<file path="src/rtl/coin_pkg.sv">
// Shared coin-code constants and transmitter state encoding.
package coin_pkg;
  localparam logic [1:0] CODE_IDLE   = 2'b00;
  localparam logic [1:0] CODE_NICKEL = 2'b01;
  localparam logic [1:0] CODE_DIME   = 2'b11;

  typedef enum logic [1:0] {IDLE, SEND, GAP, CANCEL} state_e;
endpackage

</file>
<file path="src/rtl/coin_fifo.sv">
// Pending-coin queue: two ordered write ports, one pop, synchronous flush.
// Pointers carry one extra wrap bit so a full queue is distinguishable from empty.
module coin_fifo #(
  parameter int DEPTH = 4,
  localparam int AW = $clog2(DEPTH)
) (
  input  logic          clk_i,
  input  logic          rst_i,
  input  logic          flush_i,
  input  logic          pop_i,
  input  logic          wr0_en_i,
  input  logic [1:0]    wr0_dat_i,
  input  logic          wr1_en_i,
  input  logic [1:0]    wr1_dat_i,
  output logic [1:0]    rd_dat_o,
  output logic [AW:0]   count_o,
  output logic          full_o,
  output logic          empty_o
);
  logic [1:0]    mem_q [DEPTH];
  logic [AW:0]   wptr_q, wptr_d;
  logic [AW:0]   rptr_q, rptr_d;
  logic [AW-1:0] widx0, widx1;

  always_comb begin
    widx0  = wptr_q[AW-1:0];
    widx1  = widx0 + AW'(wr0_en_i);
    wptr_d = wptr_q + (AW+1)'(wr0_en_i) + (AW+1)'(wr1_en_i);
    rptr_d = rptr_q + (AW+1)'(pop_i);
    if (flush_i) begin
      wptr_d = '0;
      rptr_d = '0;
    end
  end

  always_ff @(posedge clk_i or posedge rst_i) begin
    if (rst_i) begin
      wptr_q <= '0;
      rptr_q <= '0;
    end else begin
      wptr_q <= wptr_d;
      rptr_q <= rptr_d;
    end
  end

  always_ff @(posedge clk_i) begin
    if (!flush_i) begin
      if (wr0_en_i) mem_q[widx0] <= wr0_dat_i;
      if (wr1_en_i) mem_q[widx1] <= wr1_dat_i;
    end
  end

  assign rd_dat_o = mem_q[rptr_q[AW-1:0]];
  assign count_o  = wptr_q - rptr_q;
  assign full_o   = (count_o == (AW+1)'(DEPTH));
  assign empty_o  = (count_o == '0);
endmodule

</file>
<file path="src/rtl/coin_tx.sv">
// Coin-event transmitter: edge-detects sensors, queues coin codes and paces them
// onto {x1,x0} as one code cycle plus GAP_CYCLES idle cycles; cancel flushes and pulses vm_r.
module coin_tx
  import coin_pkg::*;
#(
  parameter int DEPTH      = 4,
  parameter int GAP_CYCLES = 1
) (
  input  logic       clk,
  input  logic       r,
  input  logic       nickel_in,
  input  logic       dime_in,
  input  logic       cancel_in,
  output logic       x1,
  output logic       x0,
  output logic       vm_r,
  output logic       full,
  output logic       empty,
  output logic [3:0] drop_cnt
);
  localparam int AW = $clog2(DEPTH);
  localparam int GW = $clog2(GAP_CYCLES + 1);

  logic          nick_q, dime_q, canc_q;
  logic          nick_ev, dime_ev, canc_ev;
  state_e        state_q;
  logic [GW-1:0] gap_q;
  logic [1:0]    x_q;
  logic          vm_r_q;
  logic [3:0]    drop_q, drop_d;
  logic [AW:0]   count;
  logic [1:0]    head;
  logic          f_empty;
  logic          pop, gap_end;
  logic [AW+1:0] space;
  logic [1:0]    n_ev, n_acc;
  logic          wr0_en, wr1_en;
  logic [1:0]    wr0_dat;
  logic [4:0]    drop_sum;

  assign nick_ev = nickel_in & ~nick_q;
  assign dime_ev = dime_in & ~dime_q;
  assign canc_ev = cancel_in & ~canc_q;

  always_comb begin
    gap_end = (gap_q == GW'(GAP_CYCLES - 1));
    pop     = 1'b0;
    if (!canc_ev && !f_empty)
      pop = (state_q == IDLE) || ((state_q == GAP) && gap_end);
    // Space counts this cycle's pop so a full queue can pop and push together.
    space    = (AW+2)'(DEPTH) - (AW+2)'(count) + (AW+2)'(pop);
    wr0_dat  = dime_ev ? CODE_DIME : CODE_NICKEL;
    n_ev     = canc_ev ? 2'd0 : (2'(nick_ev) + 2'(dime_ev));
    wr0_en   = (n_ev != 2'd0) && (space != '0);
    wr1_en   = (n_ev == 2'd2) && (space >= (AW+2)'(2));
    n_acc    = 2'(wr0_en) + 2'(wr1_en);
    drop_sum = {1'b0, drop_q} + 5'(n_ev - n_acc);
    drop_d   = (drop_sum > 5'd15) ? 4'hF : drop_sum[3:0];
  end

  coin_fifo #(.DEPTH(DEPTH)) u_fifo (
    .clk_i     (clk),
    .rst_i     (r),
    .flush_i   (canc_ev),
    .pop_i     (pop),
    .wr0_en_i  (wr0_en),
    .wr0_dat_i (wr0_dat),
    .wr1_en_i  (wr1_en),
    .wr1_dat_i (CODE_NICKEL),
    .rd_dat_o  (head),
    .count_o   (count),
    .full_o    (full),
    .empty_o   (f_empty)
  );

  always_ff @(posedge clk or posedge r) begin
    if (r) begin
      nick_q  <= 1'b0;
      dime_q  <= 1'b0;
      canc_q  <= 1'b0;
      state_q <= IDLE;
      gap_q   <= '0;
      x_q     <= CODE_IDLE;
      vm_r_q  <= 1'b0;
      drop_q  <= 4'd0;
    end else begin
      nick_q <= nickel_in;
      dime_q <= dime_in;
      canc_q <= cancel_in;
      drop_q <= drop_d;
      vm_r_q <= 1'b0;
      if (canc_ev) begin
        state_q <= CANCEL;
        x_q     <= CODE_IDLE;
        vm_r_q  <= 1'b1;
      end else begin
        case (state_q)
          IDLE: begin
            if (pop) begin
              x_q     <= head;
              state_q <= SEND;
            end else begin
              x_q <= CODE_IDLE;
            end
          end
          SEND: begin
            x_q     <= CODE_IDLE;
            gap_q   <= '0;
            state_q <= GAP;
          end
          GAP: begin
            if (!gap_end) begin
              gap_q <= gap_q + GW'(1);
            end else if (pop) begin
              x_q     <= head;
              state_q <= SEND;
            end else begin
              state_q <= IDLE;
            end
          end
          default: begin
            x_q     <= CODE_IDLE;
            state_q <= IDLE;
          end
        endcase
      end
    end
  end

  assign x1       = x_q[1];
  assign x0       = x_q[0];
  assign vm_r     = vm_r_q;
  assign empty    = f_empty;
  assign drop_cnt = drop_q;
endmodule

</file>
<file path="config.mk">
export PLATFORM = asap7
export DESIGN_NAME = coin_tx
export DESIGN_NICKNAME = d
export VERILOG_FILES = /design/src/rtl/coin_pkg.sv /design/src/rtl/coin_fifo.sv /design/src/rtl/coin_tx.sv
export SDC_FILE = /design/constraint.sdc
export NUM_CORES = 1
export LEC_CHECK = 0
export BUFFER_PORTS_ARGS = -buffer_cell BUFx2_ASAP7_75t_R
export CAP_MARGIN = 20
export CORE_MARGIN = 1
export CORE_UTILIZATION = 47
export CORNER = WC
export CTS_CLUSTER_SIZE = 40
export DETAILED_ROUTE_END_ITERATION = 8
export GPL_ROUTABILITY_DRIVEN = 0
export HOLD_SLACK_MARGIN = 12.0
export PLACE_DENSITY = 0.67
export SLEW_MARGIN = 25
export SYNTH_ARGS = -nofsm -noshare
export SYNTH_HDL_FRONTEND = slang
export SYNTH_SLANG_ARGS = --single-unit
export TNS_END_PERCENT = 100
</file>
<file path="constraint.sdc">
# times in ps, capacitances in fF
create_clock -name clk -period 930 [get_ports clk]
set_clock_uncertainty 5 [all_clocks]
set_input_delay 0 -clock clk [delete_from_list [all_inputs] [get_ports clk]]
set_output_delay 0 -clock clk [all_outputs]
set_load 1 [all_outputs]
</file>
==> impl_results.md <==
* WL M2 at 134 µm
* Worst Path Required at 969 ps
* Post-CTS Setup Bufs at 0
* Layout area overhead at 18.9%
* Maximum vdd drop at 1.55 mV
* Clock edge transition at the registers on the reported setup and hold paths at between 60 and 70 ps
* Clk buf depth at 2
* Fin util at 58.6%
* CTS tree: done
* Filler cell count at 216
* Final Hold Viols at 0
* Post-synth ARST share at about four fifths
* Ys Warns at 1
* Remaining antenna violation count at 0
* DRC violations left at 0
* Final setup vio count at 0
* Crit Path Category: reg2reg
* Final min period at 741 ps
* Pwr Total at 124 µW
* P_leak at 0.211 µW
* Post-cts repair resize count at 0
* Via count at about 1300
* Slew Limit Fails at 0
* Iter 0 DRT Violations at 29
* Worst Max-Slew Pin Slew at between 150 and 200 ps
* IO Pins at 14
* Max incr delay on CP at about 150 ps
* Critical path fanouts, max at 9
* Max-Slew Margin vs Limit at 51.4%
* M3 routed WL at approximately 160 µm
* Gr usage total at 5.76%
* Dominant cell by count in the synthesized netlist: INVx1
* Syn Inst Count at 138
* Hpwl dp at 235 µm
* Max Clk Rate at around 1400 MHz
* DR WL/cell at 1.43 µm
* Cts bufs inserted at 3
* Sequential fraction of the synthesis area at 41.0%
* Clock latency on the worst-skew pair at 74 ps
* Setup tns final at 0 ps
* Gr ovfl total at 0
* Synth unique cells at 31
* Largest net degree at the start of global routing at 19
* Critical path capture point: drop_cnt[1]
* Vias in the first global route at 1223
* Die area at a little over 70 µm²
* Worst r2r dst: drop_cnt[1]
* Htree depth at 1
* IO Port Bufs at 13
* Final critical-path share of the clock period at 79.6%
* Pwr per Cell Area at approximately 5400 mW/mm²
* Share of cells above drive strength 1 at 34.1%
* Reg2Reg Depth at 12
* Core area at 39.6 µm²
* Syn Area/Cell at between 0.1 and 0.15 µm²
* Routed Wire Length at 321 µm
* Post-synth top area share at 35.0%
* Worst Path Arrival at 779 ps
* Main area contributors after synthesis: DFFASRHQNx1 35%, DFFHQNx1 6.0%, AO21x1 4.9%, INVx1 4.3%, XNOR2x2 4.1%
* Placement Rows at 23
* CP Capture Type: flip-flop
* Mapped Area at 19.5 µm²
* Status: completed
* Die W at 8.44 µm
* DR vias/cell at 5.83
* R2r startpoint: u_fifo.rptr_q[0]
* M4 WL at 16 µm
* Ys flop type: DFFASRHQNx1
* First-pass DRT Iterations at 2
* RSZ-0062 raised after global routing: false
* First-pass GRT wire length at 518 µm
* Synth cell count leaders: 19 x INVx1, 18 x DFFASRHQNx1, 11 x AO21x1
* Worst hold-check path type: in2async
* Die Y at 8.44 µm
* Startpoint Class: flip-flop
* CTS Root Cell: BUFx2
* Critical Path, Cell by Cell: INVx1 -> AND2x2 -> FAx1 -> XNOR2x2 -> XNOR2x2 -> AOI211x1 -> OR2x2 -> OR3x1 -> AOI21x1 -> FAx1 -> OR3x1 -> NAND2x1
* Post-synth top area cell: DFFASRHQNx1
* Critical path origin: u_fifo.rptr_q[0]
* # diodes at 0
* Worst reg-to-reg setup slack at 189 ps
* Initial Utilization at 49.3%
* Max_cap viols at 0
* Fin nets at roughly 190
* #FFs+latches synth at 22
* CTS sink count at 22
* Max stage delay cell, worst path: DFFASRHQNx1
==> area by class of cell <==
type / count / area (µm²) / area share, %
tie: 18 / 0.787 / 3.40
clock buffer: 3 / 0.219 / 0.943
tap: 46 / 1.34 / 5.79
inverter: 21 / 0.977 / 4.21
multi-input combinational: 86 / 9.75 / 42.1
sequential: 22 / 7.99 / 34.5
timing repair buffer: 28 / 2.04 / 8.81
clock inverter: 1 / 0.0729 / 0.314
==> power breakdown <==
part	total, µW	internal (µW)	switching, µW
clock network	10.2	3.00	7.22
logic	72.6	35.4	37.0
registers	41.7	32.2	9.47
==> placed cells by master, fill, tap and decap left out <==
cell,instances
AO32x1,1
XNOR2x1,1
DFFASRHQNx1,18
OAI21x1,3
INVx1,18
NAND2x1,9
FAx1,2
AOI211x1,3
XNOR2x2,5
AO21x1,11
NOR3x1,3
OA31x2,1
OR3x1,9
NOR2x1,6
AND2x2,4
INVx3,2
AND5x1,2
XOR2x2,1
TIEHIx1,18
BUFx2,31
OR2x2,1
OA21x2,7
OA211x2,6
AND3x1,5
DFFHQNx1,4
AOI21x1,3
NOR3x2,1
INVx2,2
OAI22x1,2
==> metal layers <==
metal,up-vias,part of all wire [%],track usage (%)
M6,0,0,0
M4,12,5.0,1.62
M7,-,0,0
M5,0,3.1,1.58
M3,46,50,11.6
M2,738,42,13.3
M1,516,-,-
==> sequential cells by signal, indices dropped and copies added, names as in the netlist <==
name / flops
dime_q: 1
state_q: 2
vm_r: 1
canc_q: 1
u_fifo.rptr_q: 3
drop_cnt: 4
nick_q: 1
u_fifo.mem_q: 4
u_fifo.wptr_q: 3
x_q: 2
==> what timing repair did <==
item,CTS,global route
hold buffers,14,1
endpoints found under the hold margin,22,18
setup endpoints to repair,0,0
==> worst max-delay path, delay by kind of cell, from the launching register on <==
family                   cells  cell delay (ps)
AND/OR/NAND/NOR              5              243
flip-flops                   1              146
XOR/XNOR                     2              124
adder cells (fa/ha/maj)      2               77
AO/OA/AOI/OAI                2               65
buffers and inverters        1               47
==> worst min path at each step <==
stage                         to  slack (ps)
after floorplan           canc_q         -24
after global placement    canc_q           5
after detailed placement  canc_q           5
after CTS                 canc_q          15
after global routing      canc_q          14
final                       vm_r          13
==> cell families (layout without fill, tap and decap cells) <==
group / after synthesis / in the layout / share of synthesized area (%)
other: 1 / 18 / 0.224
adders and majority gates: 2 / 2 / 2.09
AOI/OAI and AO/OA: 37 / 37 / 21.7
DFF: 22 / 22 / 41.0
xor gates and xnor gates: 7 / 7 / 5.83
buffers and inverters: 29 / 53 / 8.75
and+or+nand+nor: 40 / 40 / 20.4
==> metrics by stage <==
| step | setup WS (ps) | instance area (µm²) | hold WS (ps) | instances |
|---|---|---|---|---|
| final | 189 | 23.2 | 13.3 | 225 |
| after global routing | 159 | 23.2 | 13.5 | 225 |
| after CTS | 188 | 23.1 | 14.8 | 224 |
| after detailed placement | 201 | 21.8 | 5.19 | 206 |
| after global placement | 217 | 21.8 | 4.54 | 206 |
| after floorplan | 249 | 20.2 | -23.9 | 155 |
Note: power is estimated with default switching activity, not from simulation.
